$ cat src/rtl/alu_writeback_stage_pkg.sv
// Shared types and constants for the ALU writeback stage: default widths,
// status-flag bit positions and the buffered result record.
package alu_writeback_stage_pkg;

  localparam int unsigned DEF_DATA_W  = 16;
  localparam int unsigned DEF_RADDR_W = 4;

  localparam int unsigned FLAG_Z  = 0;
  localparam int unsigned FLAG_N  = 1;
  localparam int unsigned FLAG_C  = 2;
  localparam int unsigned FLAG_V  = 3;
  localparam int unsigned FLAG_LT = 4;

  typedef struct packed {
    logic [DEF_DATA_W-1:0]  result;
    logic                   cout;
    logic                   ov;
    logic                   lt;
    logic [DEF_RADDR_W-1:0] rd;
    logic                   we;
    logic                   setf;
  } wb_entry_t;

endpackage

$ cat src/rtl/alu_writeback_stage_if.sv
// ALU-result handshake and register-file write port bundle.
// master = ALU / register-file side, slave = writeback stage.
interface alu_writeback_stage_if #(
  parameter int unsigned DATA_W  = 16,
  parameter int unsigned RADDR_W = 4
);
  logic               in_valid;
  logic               in_ready;
  logic [DATA_W-1:0]  in_result;
  logic               in_cout;
  logic               in_ov;
  logic               in_lt;
  logic [RADDR_W-1:0] in_rd;
  logic               in_we;
  logic               in_setf;
  logic               wb_ready;
  logic               wb_en;
  logic [RADDR_W-1:0] wb_addr;
  logic [DATA_W-1:0]  wb_data;

  modport master (
    output in_valid, in_result, in_cout, in_ov, in_lt, in_rd, in_we, in_setf, wb_ready,
    input  in_ready, wb_en, wb_addr, wb_data
  );

  modport slave (
    input  in_valid, in_result, in_cout, in_ov, in_lt, in_rd, in_we, in_setf, wb_ready,
    output in_ready, wb_en, wb_addr, wb_data
  );
endinterface

$ cat src/rtl/alu_writeback_stage_wb_skid_buffer.sv
// Two-entry in-order FIFO holding pending ALU results.
// ALU_WB_FWD_EN adds o_next (entry behind the head) for operand forwarding.
module wb_skid_buffer
  import alu_writeback_stage_pkg::*;
(
  input  logic      clk,
  input  logic      rst,
  input  logic      i_push,
  input  logic      i_pop,
  input  wb_entry_t i_entry,
  output wb_entry_t o_head,
`ifdef ALU_WB_FWD_EN
  output wb_entry_t o_next,
`endif
  output logic [1:0] o_count
);

  wb_entry_t  r_mem [2];
  logic       r_rd_ptr;
  logic [1:0] r_count;
  logic       w_wr_ptr;

  // Tail slot sits just behind the head when one entry is already held.
  assign w_wr_ptr = r_rd_ptr ^ (r_count == 2'd1);

  always_ff @(posedge clk) begin
    if (rst) begin
      r_rd_ptr <= 1'b0;
      r_count  <= '0;
      r_mem[0] <= '0;
      r_mem[1] <= '0;
    end else begin
      if (i_push) begin
        r_mem[w_wr_ptr] <= i_entry;
      end
      if (i_pop) begin
        r_rd_ptr <= ~r_rd_ptr;
      end
      case ({i_push, i_pop})
        2'b10:   r_count <= r_count + 2'd1;
        2'b01:   r_count <= r_count - 2'd1;
        default: r_count <= r_count;
      endcase
    end
  end

  assign o_head  = r_mem[r_rd_ptr];
`ifdef ALU_WB_FWD_EN
  assign o_next  = r_mem[~r_rd_ptr];
`endif
  assign o_count = r_count;

endmodule

$ cat src/rtl/alu_writeback_stage.sv
// Writeback stage: buffers ALU results, retires them in order to the
// register-file port and keeps the status flags. ALU_WB_FWD_EN adds bypass outputs.
module alu_writeback_stage
  import alu_writeback_stage_pkg::*;
#(
  parameter int unsigned DATA_W  = DEF_DATA_W,
  parameter int unsigned RADDR_W = DEF_RADDR_W
) (
  input  logic                 clk,
  input  logic                 rst,
  alu_writeback_stage_if.slave bus,
  output logic [4:0]           flags,
  output logic                 busy
`ifdef ALU_WB_FWD_EN
  ,
  output logic                 fwd_valid,
  output logic [RADDR_W-1:0]   fwd_addr,
  output logic [DATA_W-1:0]    fwd_data
`endif
);

  wb_entry_t  w_in_entry;
  wb_entry_t  w_head;
  logic [1:0] w_count;
  logic       w_push;
  logic       w_pop;
  logic [4:0] r_flags;
  logic [4:0] w_head_flags;
`ifdef ALU_WB_FWD_EN
  wb_entry_t  w_next;
`endif

  assign w_in_entry = '{result: bus.in_result, cout: bus.in_cout, ov: bus.in_ov,
                        lt: bus.in_lt, rd: bus.in_rd, we: bus.in_we, setf: bus.in_setf};

  assign bus.in_ready = !rst && (w_count != 2'd2);
  assign w_push       = bus.in_valid && bus.in_ready;
  assign w_pop        = !rst && (w_count != 2'd0) && bus.wb_ready;

  wb_skid_buffer u_buf (
    .clk     (clk),
    .rst     (rst),
    .i_push  (w_push),
    .i_pop   (w_pop),
    .i_entry (w_in_entry),
    .o_head  (w_head),
`ifdef ALU_WB_FWD_EN
    .o_next  (w_next),
`endif
    .o_count (w_count)
  );

  assign bus.wb_en   = w_pop && w_head.we;
  assign bus.wb_addr = (w_count != 2'd0) ? w_head.rd     : '0;
  assign bus.wb_data = (w_count != 2'd0) ? w_head.result : '0;
  assign busy        = (w_count != 2'd0);

  always_comb begin
    w_head_flags          = '0;
    w_head_flags[FLAG_Z]  = (w_head.result == '0);
    w_head_flags[FLAG_N]  = w_head.result[DATA_W-1];
    w_head_flags[FLAG_C]  = w_head.cout;
    w_head_flags[FLAG_V]  = w_head.ov;
    w_head_flags[FLAG_LT] = w_head.lt;
  end

  always_ff @(posedge clk) begin
    if (rst) begin
      r_flags <= '0;
    end else if (w_pop && w_head.setf) begin
      r_flags <= w_head_flags;
    end
  end

  assign flags = r_flags;

`ifdef ALU_WB_FWD_EN
  // Younger (tail) entry wins so the bypass always carries the newest value.
  always_comb begin
    fwd_valid = 1'b0;
    fwd_addr  = '0;
    fwd_data  = '0;
    if (!rst) begin
      if ((w_count == 2'd2) && w_next.we) begin
        fwd_valid = 1'b1;
        fwd_addr  = w_next.rd;
        fwd_data  = w_next.result;
      end else if ((w_count != 2'd0) && w_head.we) begin
        fwd_valid = 1'b1;
        fwd_addr  = w_head.rd;
        fwd_data  = w_head.result;
      end
    end
  end
`endif

endmodule
$ cat src/flat_wrapper.sv
// flat-port wrapper written by rule: the top's interface ports become plain ports
module alu_writeback_stage_flat import alu_writeback_stage_pkg::*;
#(
  parameter int unsigned DATA_W  = DEF_DATA_W,
  parameter int unsigned RADDR_W = DEF_RADDR_W
)
  (clk, rst, flags, busy, bus_in_valid, bus_in_result, bus_in_cout, bus_in_ov, bus_in_lt, bus_in_rd, bus_in_we, bus_in_setf, bus_wb_ready, bus_in_ready, bus_wb_en, bus_wb_addr, bus_wb_data);
  alu_writeback_stage_if #(.DATA_W(DATA_W), .RADDR_W(RADDR_W)) bus_i ();
  input  logic clk;
  input  logic rst;
  output logic [4:0] flags;
  output logic busy;
  input wire logic [$bits(bus_i.in_valid)-1:0] bus_in_valid;
  input wire logic [$bits(bus_i.in_result)-1:0] bus_in_result;
  input wire logic [$bits(bus_i.in_cout)-1:0] bus_in_cout;
  input wire logic [$bits(bus_i.in_ov)-1:0] bus_in_ov;
  input wire logic [$bits(bus_i.in_lt)-1:0] bus_in_lt;
  input wire logic [$bits(bus_i.in_rd)-1:0] bus_in_rd;
  input wire logic [$bits(bus_i.in_we)-1:0] bus_in_we;
  input wire logic [$bits(bus_i.in_setf)-1:0] bus_in_setf;
  input wire logic [$bits(bus_i.wb_ready)-1:0] bus_wb_ready;
  output wire logic [$bits(bus_i.in_ready)-1:0] bus_in_ready;
  output wire logic [$bits(bus_i.wb_en)-1:0] bus_wb_en;
  output wire logic [$bits(bus_i.wb_addr)-1:0] bus_wb_addr;
  output wire logic [$bits(bus_i.wb_data)-1:0] bus_wb_data;
  assign bus_i.in_valid = bus_in_valid;
  assign bus_i.in_result = bus_in_result;
  assign bus_i.in_cout = bus_in_cout;
  assign bus_i.in_ov = bus_in_ov;
  assign bus_i.in_lt = bus_in_lt;
  assign bus_i.in_rd = bus_in_rd;
  assign bus_i.in_we = bus_in_we;
  assign bus_i.in_setf = bus_in_setf;
  assign bus_i.wb_ready = bus_wb_ready;
  assign bus_in_ready = bus_i.in_ready;
  assign bus_wb_en = bus_i.wb_en;
  assign bus_wb_addr = bus_i.wb_addr;
  assign bus_wb_data = bus_i.wb_data;
  alu_writeback_stage #(.DATA_W(DATA_W), .RADDR_W(RADDR_W)) u_core (.clk(clk), .rst(rst), .bus(bus_i), .flags(flags), .busy(busy));
endmodule
$ cat config.mk
export PLATFORM = ihp-sg13g2
export DESIGN_NAME = alu_writeback_stage_flat
export DESIGN_NICKNAME = d
export VERILOG_FILES = /design/src/rtl/alu_writeback_stage_pkg.sv /design/src/rtl/alu_writeback_stage_if.sv /design/src/rtl/alu_writeback_stage_wb_skid_buffer.sv /design/src/rtl/alu_writeback_stage.sv /design/src/flat_wrapper.sv
export SDC_FILE = /design/constraint.sdc
export NUM_CORES = 1
export LEC_CHECK = 0
export ABC_AREA = 1
export BUFFER_PORTS_ARGS = -buffer_cell sg13g2_buf_4
export CAP_MARGIN = 15
export CORE_MARGIN = 20
export CORE_UTILIZATION = 50
export CTS_CLUSTER_DIAMETER = 150
export CTS_CLUSTER_SIZE = 8
export DETAILED_ROUTE_END_ITERATION = 7
export PLACE_DENSITY_LB_ADDON = 0.12
export SETUP_SLACK_MARGIN = 0.02
export SLEW_MARGIN = 5
export SYNTH_ARGS = -nofsm -noshare
export SYNTH_HDL_FRONTEND = slang
export SYNTH_SLANG_ARGS = --single-unit
$ cat constraint.sdc
create_clock -name clk -period 1.4 [get_ports clk]
set_clock_uncertainty 0.2 [all_clocks]
set_input_delay 0.14 -clock clk [delete_from_list [all_inputs] [get_ports clk]]
set_output_delay 0.14 -clock clk [all_outputs]
set_load 0.005 [all_outputs]
==> results of run 1 <==
## cell families after synthesis
logic type / share of synthesized area
AOI/OAI and AO/OA: 0.1573
xor gates and xnor gates: 0.002678
buffers and inverters: 0.1071
DFF: 0.5333
other: 0.001339
and+or+nand+nor: 0.1982
## cell usage in the layout, fill, tap and decap left out
cell type      count
nor2_2             2
buf_4             59
and2_2             1
nand2b_2           1
o21ai_1           67
buf_1             32
buf_2              6
a221oi_1           4
nor3_2             2
a21oi_1           13
inv_4              1
buf_16             4
nor3_1             2
tiehi             59
and2_1            10
inv_1             53
dlygate4sd3_1     28
buf_8             29
inv_2              4
xnor2_1            1
nand2_2           11
dfrbpq_1          56
nand2_1           61
nand3_1           22
a21oi_2            7
nor2b_1            3
dfrbpq_2           3
nor2_1            15
nand2b_1           2
## state kept, by name (all words and copies together), names as in the netlist, named ones only
signal                 flops
u_core.flags               5
u_core.u_buf.o_count       2
u_core.u_buf.r_rd_ptr      1
u_core.u_buf.r_mem        50
## final cells by class
class	instances	area, µm²
Clock buffer	17	391.9
Clock inverter	5	27.22
Fill cell	415	2067
Inverter	53	301.2
Multi-Input combinational cell	224	2005
Sequential cell	59	2896
Tie cell	59	428.2
Timing Repair Buffer	141	2074
## final timing paths
kind                                             end  slack (ns)
max                                  bus_wb_data[12]      -0.002
max reg2reg  u_core.u_buf.r_mem[1][23]$_SDFFCE_PN0P_        0.07
min reg2reg  u_core.u_buf.r_mem[0][18]$_SDFFCE_PN0P_        0.09
min          u_core.u_buf.r_mem[0][18]$_SDFFCE_PN0P_        0.09
## routing by layer
layer	vias to the layer above	part of all wire	track usage	wire length [µm]
Metal5	-	0	0	0
Metal4	0	0.029	0.0008768	336
Metal3	49	0.40	0.1139	4690
Metal2	1293	0.57	0.1931	6651
Metal1	1536	-	-	-
## through the flow
stage,power [W],setup WS [ns]
after floorplan,0.002911,0.2524
after global placement,0.003116,0.08131
after detailed placement,0.003129,0.04033
after CTS,0.004607,0.003657
after global routing,0.004897,-0.05318
final,0.004722,-0.002244
## worst reg2reg max path, stage delays in order (launching register included)
cell	delay (ns)
dfrbpq_2	0.20
buf_8	0.08
nand2_2	0.06
xnor2_1	0.10
nand2b_2	0.16
buf_4	0.14
buf_2	0.12
nand3_1	0.09
o21ai_1	0.06
## power breakdown
group	switching, W	total [W]	internal, W
combinational	0.000380	0.000806	0.000426
sequential	0.0000584	0.00256	0.00250
clock	0.000488	0.00136	0.000870
total	0.000927	0.00472	0.00380
## timing repair
action                     in CTS  in global routing
hold buffers                   28                  0
hold endpoints to repair       55                  0
setup endpoints to repair      20                 65
setup buffers                   3                 22
gates resized for setup        23                 32
pin swaps                       6                 21
==> reports/qor.txt, run 1 <==
status: complete, but fails checks
violated checks: fanout limit, setup timing
Seq/Total Area, Yosys: 0.5333
cells after synthesis: 355
Top Ports: 57
htree depth: 4
Clock Latency Late Sink: 0.33 ns
Detailed Routing Iterations Pass 1: 4
Clock Path Buffers: 2
FF-to-FF Start: u_core.u_buf.o_count[0]$_SDFFE_PP0P_
gr ovfl total: 0
Max-Cap Viols: 0
PwrDens: 581.4 nW/µm²
first-pass GRT wire length: 17290 µm
distinct cell type count after synthesis: 25
Layout Utilization: 0.7972
min-delay src: u_core.u_buf.r_mem[0][18]$_SDFFCE_PN0P_
Area after DPL: 6682 µm²
WHS Path Cells: 2
antenna cells: 0
core area: 10190 µm²
R2R depth: 8
Final Cell Area: 8123 µm²
Crit. End Element: output port
Die X: 144.1 µm
HPWL after DPL: 8253 µm
Post-DRT Antenna Nets: 0
setup TNS: -0.002244 ns
final-report setup violation count: 1
syn_area_per_cell: 15.27 µm²
fin cells: 558
max incr delay on CP: 0.20 ns
layout cell share with drive strength beyond 1: 0.2330
Max Slew Vio Count: 0
Hold Slack: 0.09086 ns
Num Clock Sinks: 59
Max Fclk: 713.1 MHz
Iter 0 DRT Violations: 144
Final Wtd Congestion: 0.5167
CTS clk-pin slew, worst paths: 0.03 ns
critical path depth in cells: 5
Period Utilization, post-route: 1.002
Synth Cell Area: 5420 µm²
Synth top cells by count: 69 x nand2_1, 67 x o21ai_1, 59 x dfrbpq_1, 51 x inv_1, 22 x nand3_1
area delta synth->final: 49.88%
CP startpoint kind: flop
Buffers & Inverters on Critical Path: 3
Synth area leader: dfrbpq_1
TAP cells: 0
All-Layer GR Usage: 0.07455
area share of the largest cell type after synthesis: 0.5333
port buffer count: 56
crit path kind: flop to output port
worst min path class: flop to flop
most instantiated library cell after synthesis: nand2_1
VDD IR max: 9.743 mV
WP data required: 1.06 ns
detailed-route DRC error count: 0
Top Family by Delay on Critical Path: buffers and inverters
Final min period: 1.402 ns
LEAKAGE: 201.6 nW
Layout Nets: 584
CTS tree: done
Ys Warns: 1
critical-path cell list: buf_8 > buf_16 > o21ai_1 > and2_1 > buf_4
Chip Height: 144.1 µm
Seq cells post-synth: 59
Worst-Margin Slew: 0.1938 ns
placed insts: 483
Clock Tree Root: buf_4
CP max FO: 8
largest net degree at the start of global routing: 17
vias per cell: 5.158
via count: 2878
Worst EP arrival: 1.06 ns
fin worst setup slack: -0.002244 ns
Critical Path Slowest Stage Cell: dfrbpq_2
vias in the first global route: 2812
synth top area cells: dfrbpq_1 53%, o21ai_1 11%, nand2_1 9.2%
initial antenna violation count: 0
die area: 20770 µm²
number of failing hold endpoints at the final stage: 0
ys flop type: dfrbpq_1
max-fanout violation count: 1
WL final: 11680 µm
row count: 26
Avg WL per Cell: 20.93 µm
CTS buffer count: 17
Initial Util: 0.5319
unrepaired setup endpoints after global routing: yes
worst rel slew slack: 0.9227
Power figures use the tool's default switching activity.
==> run 2, diff against run 1 <==
- SYNTH_HIERARCHICAL: not set -> 1
==> reports/qor.txt, run 2 <==
All-Layer GR Usage: 0.07752 (+0.002965)
CTS buffer count: 17 (unchanged)
synth top area cells: dfrbpq_1 51%, nand3_1 13%, mux2_1 8.0%
Final Wtd Congestion: 0.4994 (-3.3%)
Final min period: 1.397 ns (-0.005364 ns)
Max Slew Vio Count: 0 (unchanged)
die area: 21370 µm² (+2.9%)
cells after synthesis: 344 (-3.1%)
wl on Metal2: 7164 µm (+7.7%)
most frequent cells in the layout: 79 x nand3_1, 59 x tiehi, 58 x buf_4
LEAKAGE: 216.9 nW (+7.6%)
Avg WL per Cell: 23.00 µm (+9.9%)
Top Ports: 57 (unchanged)
CP max FO: 5 (-3)
port buffer count: 56 (unchanged)
vias per cell: 5.313 (+3.0%)
area share of the largest cell type after synthesis: 0.5127 (-0.02060)
htree depth: 4 (unchanged)
largest net degree at the start of global routing: 17 (unchanged)
Buffers & Inverters on Critical Path: 6 (+3)
distinct cell type count after synthesis: 24 (-4.0%)
max-fanout violation count: 1 (unchanged)
WP data required: 1.40 ns (+0.34 ns)
initial antenna violation count: 0 (unchanged)
FF-to-FF End: u_core/u_buf/r_mem[0][5]$_SDFFCE_PN0P_
PwrDens: 510.4 nW/µm² (-12%)
row count: 27 (+3.8%)
detailed-route DRC error count: 0 (unchanged)
WL final: 12650 µm (+8.3%)
worst rel slew slack: 0.9251 (+0.002427)
Num Clock Sinks: 59 (unchanged)
core area: 10780 µm² (+5.8%)
Ys Warns: 5 (+4)
Synth area leader: dfrbpq_1
Clock Latency Late Sink: 0.33 ns (about the same)
Seq/Total Area, Yosys: 0.5127 (-0.02060)
Iter 0 DRT Violations: 214 (+49%)
Period Utilization, post-route: 0.9978 (-0.003832)
crit path kind: flop to flop
VDD IR max: 11.23 mV (+15%)
number of fillers in the final layout: 415 (unchanged)
violated checks: fanout limit
area delta synth->final: 53.14%
Crit. End Element: flop
WHS Path Cells: 5 (+3)
HPWL after DPL: 8811 µm (+6.8%)
most instantiated library cell after synthesis: nand3_1
layout cell share with drive strength beyond 1: 0.2782 (+0.04521)
Top Family by Delay on Critical Path: buffers and inverters
first-pass GRT wire length: 18510 µm (+7.0%)
number of failing hold endpoints at the final stage: 0 (unchanged)
CP startpoint kind: flop
WHS Endpoint: u_core/u_buf/o_count[0]$_SDFFE_PP0P_
Worst-Margin Slew: 0.1877 ns (-0.006084 ns)
worst min path class: input pin to flop
Chip Height: 146.2 µm (+1.4%)
Post-DRT Antenna Nets: 0 (unchanged)
Metal4 WL: 624 µm (+86%)
Clock Path Buffers: 2 (unchanged)
unrepaired setup endpoints after global routing: yes
Detailed Routing Iterations Pass 1: 4 (unchanged)
Die X: 146.2 µm (+1.4%)
Initial Util: 0.5231 (-0.008809)
worst setup path start: u_core/u_buf/o_count[0]$_SDFFE_PP0P_
most common cell after layout, fill and taps aside: nand3_1
antenna cells: 0 (unchanged)
DR WL Metal3: 4861 µm (+3.6%)
Synth top cells by count: 79 x nand3_1, 59 x dfrbpq_1, 58 x nand2_1, 25 x mux2_1, 25 x nand2b_1
largest register by flop count: u_core/u_buf/r_mem
max reg flops: 50 (unchanged)
final-report setup violation count: 0 (-1)
vias in the first global route: 2903 (+3.2%)
max incr delay on CP: 0.20 ns (about the same)
Critical Path Slowest Stage Cell: dfrbpq_2
Hold Slack: 0.03981 ns (-0.05106 ns)
gr ovfl total: 0 (unchanged)
Layout Nets: 576 (-1.4%)
Max Fclk: 715.9 MHz (+0.38%)
critical path depth in cells: 12 (+7)
Clock Tree Root: buf_4
FF-to-FF Start: u_core/u_buf/o_count[0]$_SDFFE_PP0P_
syn_area_per_cell: 16.39 µm² (+7.3%)
Reg2Reg Setup Slack: 0.003 ns (-0.07 ns)
Synth Cell Area: 5637 µm² (+4.0%)
TAP cells: 0 (unchanged)
via count: 2922 (+1.5%)
setup TNS: 0 ns (+0.002244 ns)
CTS clk-pin slew, worst paths: 0.03 ns (about the same)
Seq cells post-synth: 59 (unchanged)
critical-path cell list: inv_2 > a21oi_2 > and2_1 > inv_2 > nor2_2 > buf_1 > buf_2 > nand2_2 > buf_8 > buf_8 > nand3_1 > nand2_1
Worst EP arrival: 1.40 ns (+0.34 ns)
status: complete, but fails checks
Max-Cap Viols: 0 (unchanged)
CTS tree: done
min-delay src: bus_in_valid
R2R depth: 12 (+4)
ys flop type: dfrbpq_1
-- run 2: changes by cell type after synthesis, moves of 17 or more --
cell,previous run,this run
nand3_1,22,79
o21ai_1,67,2
nand2b_1,2,25
inv_1,51,6
mux2_1,0,25
nor2b_1,3,20
-- run 2: timing repair --
item	in CTS	in global routing
setup buffers	5	14
endpoints found under the hold margin	57	0
setup endpoints to repair	40	70
hold buffers	28	0
pin swaps	2	6
resized for setup	26	61
-- run 2: report_power, final --
group          switching, W  total, W  internal [W]
Clock              0.000483   0.00135      0.000869
Combinational      0.000267  0.000635      0.000368
Sequential        0.0000292   0.00242       0.00239
Total              0.000780   0.00441       0.00363
-- run 2: final cells by class --
class / instances / area, µm² / share of cell area
multi-input cells: 251 / 2480 / 0.2873
flip-flops and latches: 59 / 2896 / 0.3354
repair buffers: 149 / 2339 / 0.2709
clock inverters: 5 / 27.22 / 0.003153
inverters: 10 / 70.76 / 0.008197
tie cells: 59 / 428.2 / 0.04960
clock buffers: 17 / 391.9 / 0.04540
-- run 2: worst min-delay path: stages --
cell and delay, ns:
buf_4 0.06, and2_1 0.09, buf_1 0.09, xnor2_1 0.10, a21oi_1 0.06
-- run 2: cells by family after synthesis --
family,synth area share
buffers and inverters,0.05632
other,0.002575
flip-flops,0.5127
multiplexers,0.08046
AO/OA/AOI/OAI,0.01287
XOR/XNOR,0.002575
AND/OR/NAND/NOR,0.3325
-- run 2: how the worst max path moves through the flow --
stage	to
final	u_core/u_buf/r_mem[0][5]$_SDFFCE_PN0P_
after global routing	u_core/u_buf/r_mem[0][5]$_SDFFCE_PN0P_
after CTS	bus_wb_data[9]
after detailed placement	u_core/u_buf/r_mem[1][11]$_SDFFCE_PN0P_
after global placement	u_core/u_buf/r_mem[1][16]$_SDFFCE_PN0P_
after floorplan	u_core/u_buf/r_mem[1][21]$_SDFFCE_PN0P_
-- run 2: routing by layer --
metal   GRT usage  part of all wire
Metal4          0             0.049
Metal5          0                 0
Metal2     0.2045              0.57
Metal3     0.1164              0.38
-- run 2: stage by stage --
| step | setup WS [ns] | utilization | instances | instance area, µm² | total power (W) |
|---|---|---|---|---|---|
| 2_1_floorplan | 0.04266 | - | 401 | 6051 | 0.002667 |
| 3_3_place_gp | 0.06084 | 0.6510 | 481 | 7016 | 0.002842 |
| 3_5_place_dp | -0.02541 | 0.6510 | 481 | 7016 | 0.002851 |
| 4_1_cts | 0.01001 | 0.7490 | 536 | 8072 | 0.004305 |
| 5_1_grt | -0.06940 | 0.8010 | 550 | 8633 | 0.004548 |
| 6_report | 0.003121 | 0.8010 | 550 | 8633 | 0.004406 |
==> run 3, diff against run 2 <==
- ABC_AREA: 1 -> not set
- MAX_ROUTING_LAYER: not set -> Metal4
==> reports/qor.txt, run 3 <==
area delta synth->final: 47.68%
gr ovfl total: 0 (unchanged)
Worst EP arrival: 1.05 ns (-0.35 ns)
CP dominant cell by count: buf_8
die area: 21220 µm² (-0.70%)
first-pass GRT wire length: 17020 µm (-8.1%)
Clock Tree Root: buf_4
WL final: 10590 µm (-16%)
max incr delay on CP: 0.20 ns (about the same)
Hold Slack: 0.04332 ns (+0.003514 ns)
max-fanout violation count: 1 (unchanged)
min-delay src: rst
CP max FO: 7 (+2)
vias in the first global route: 2629 (-9.4%)
final-report setup violation count: 0 (unchanged)
Ys Warns: 5 (unchanged)
fin cells: 470 (-15%)
All-Layer GR Usage: 0.1006 (+0.02305)
Post-DRT Antenna Nets: 0 (unchanged)
Max Slew Vio Count: 0 (unchanged)
syn_area_per_cell: 20.91 µm² (+28%)
post-synthesis mux area share: 0.2551 (+0.1747)
Period Utilization, post-route: 0.9934 (-0.004394)
global route hottest layer: Metal2
detailed-route DRC error count: 0 (unchanged)
area share of the largest cell type after synthesis: 0.5177 (+0.004999)
Area after DPL: 6902 µm² (-1.6%)
Buffers & Inverters on Critical Path: 3 (-3)
Top Family by Delay on Critical Path: buffers and inverters
largest register by flop count: u_core/u_buf/r_mem
Detailed Routing Iterations Pass 1: 4 (unchanged)
most instantiated library cell after synthesis: dfrbpq_1
crit path kind: flop to output port
most frequent cells in the layout: 61 x buf_4, 59 x tiehi, 56 x dfrbpq_1
Metal4 usage: 0 (unchanged)
initial antenna violation count: 0 (unchanged)
row count: 27 (unchanged)
LEAKAGE: 230.8 nW (+6.4%)
Metal2 Use GR: 0.1865 (-0.01799)
VDD IR max: 6.433 mV (-43%)
Final Cell Area: 8245 µm² (-4.5%)
max reg flops: 50 (unchanged)
Clock Path Buffers: 2 (unchanged)
compound-gate portion of the synthesized area: 0.009750 (-0.003124)
XOR/XNOR share of the synthesized area: 0.01300 (+0.01042)
Iter 0 DRT Violations: 116 (-46%)
worst rel slew slack: 0.9211 (-0.004038)
CTS buffer count: 17 (unchanged)
WP data required: 1.06 ns (-0.34 ns)
PwrDens: 564.4 nW/µm² (+11%)
Critical Path Slowest Stage Cell: dfrbpq_2
Synth Cell Area: 5583 µm² (-0.97%)
Initial Util: 0.5204 (-0.002685)
worst min path class: input pin to flop
Synth top cells by count: 59 x dfrbpq_1, 52 x nor2b_1, 51 x mux2_1, 25 x mux2_2, 24 x and2_1
vias per cell: 5.145 (-3.2%)
synth top area cells: dfrbpq_1 52%, mux2_1 17%, mux2_2 8.9%
via count: 2418 (-17%)
layout cell share with drive strength beyond 1: 0.2830 (+0.004797)
Worst-Margin Slew: 0.1979 ns (+0.01012 ns)
core area: 10730 µm² (-0.45%)
TAP cells: 0 (unchanged)
Clock Latency Late Sink: 0.33 ns (about the same)
Die X: 145.7 µm (-0.35%)
status: complete, but fails checks
CTS tree: done
Max-Cap Viols: 0 (unchanged)
htree depth: 4 (unchanged)
post-synthesis simple-gate area fraction: 0.1638 (-0.1687)
cells after synthesis: 267 (-22%)
Chip Height: 145.7 µm (-0.35%)
Synth area leader: dfrbpq_1
port buffer count: 56 (unchanged)
Seq/Total Area, Yosys: 0.5177 (+0.004999)
Crit. End Element: output port
Max Fclk: 719.0 MHz (+0.44%)
Final min period: 1.391 ns (-0.006152 ns)
unrepaired setup endpoints after global routing: yes
antenna cells: 0 (unchanged)
CTS clk-pin slew, worst paths: 0.03 ns (about the same)
Seq cells post-synth: 59 (unchanged)
Top Ports: 57 (unchanged)
number of failing hold endpoints at the final stage: 0 (unchanged)
CP startpoint kind: flop
most common cell after layout, fill and taps aside: buf_4
ys flop type: dfrbpq_1
Layout Nets: 486 (-16%)
Avg WL per Cell: 22.52 µm (-2.1%)
Final Wtd Congestion: 0.6198 (+24%)
largest net degree at the start of global routing: 17 (unchanged)
Metal3 global-route usage: 0.1116 (-0.004726)
placed insts: 391 (-19%)
violated checks: fanout limit
number of fillers in the final layout: 446 (+7.5%)
Num Clock Sinks: 59 (unchanged)
Layout Utilization: 0.7685 (-0.03253)
critical-path cell list: buf_8 > buf_16 > mux2_1 > and2_2 > buf_8
distinct cell type count after synthesis: 26 (+8.3%)
largest family of logic cells by synthesized area: multiplexers
HPWL after DPL: 7564 µm (-14%)
==> run 3: final timing paths <==
check	endpoint	depth (start not counted)	slack, ns
max	bus_wb_addr[0]	5	0.009
min	u_core/u_buf/r_mem[1][0]$_SDFFCE_PN0P_	4	0.04
max reg2reg	u_core/flags[0]$_SDFFE_PP0P_	6	0.05
min reg2reg	u_core/flags[4]$_SDFFE_PP0P_	2	0.10
==> run 3: stage by stage <==
step	power (W)	worst slack, ns	TNS [ns]
after floorplan	0.002850	0.02350	0
after global placement	0.003009	-0.007721	-0.007721
after detailed placement	0.003015	-0.02433	-0.02433
after CTS	0.004619	0.01609	0
after global routing	0.004819	-0.05011	-0.4894
final	0.004653	0.009272	0
==> run 3: cell type report <==
cell class,count,area (µm²),area share
Clock buffer,27,464.5,0.05634
Clock inverter,5,27.22,0.003301
Multi-Input combinational cell,186,2504,0.3037
Tie cell,59,428.2,0.05194
Inverter,3,19.96,0.002421
Sequential cell,59,2896,0.3512
Timing Repair Buffer,131,1905,0.2311
==> run 3: routing by layer <==
metal	wire length [µm]	share of wire
Metal4	215	0.020
Metal3	4622	0.44
Metal2	5746	0.54
Metal5	0	0
==> run 3: report_power, final <==
part | internal [W] | switching (W)
registers | 0.00243 | 0.0000364
logic | 0.000462 | 0.000255
clock network | 0.000950 | 0.000520
total | 0.00384 | 0.000811
==> run 3: repair_timing <==
item                                   CTS  global route
pin swaps                                2             5
gates resized for setup                 18            14
setup buffers                            9             8
setup endpoints to repair               23            69
hold buffers                            31             0
gates cloned                             0             0
endpoints found under the hold margin   56             0
==> run 3: cell families (layout without fill, tap and decap cells) <==
| kind of cell | count (synthesis) | count (layout) |
|---|---|---|
| multiplexers | 76 | 76 |
| buffers and inverters | 20 | 166 |
| XOR/XNOR | 5 | 5 |
| other | 2 | 59 |
| AO/OA/AOI/OAI | 6 | 6 |
| flip-flops | 59 | 59 |
| AND/OR/NAND/NOR | 99 | 99 |
==> run 3: tightest hold or removal path, delay by kind of cell <==
kind	cells	cell delay, ns
and+or+nand+nor	1	0.06
buffers and inverters	2	0.22
muxes	1	0.12
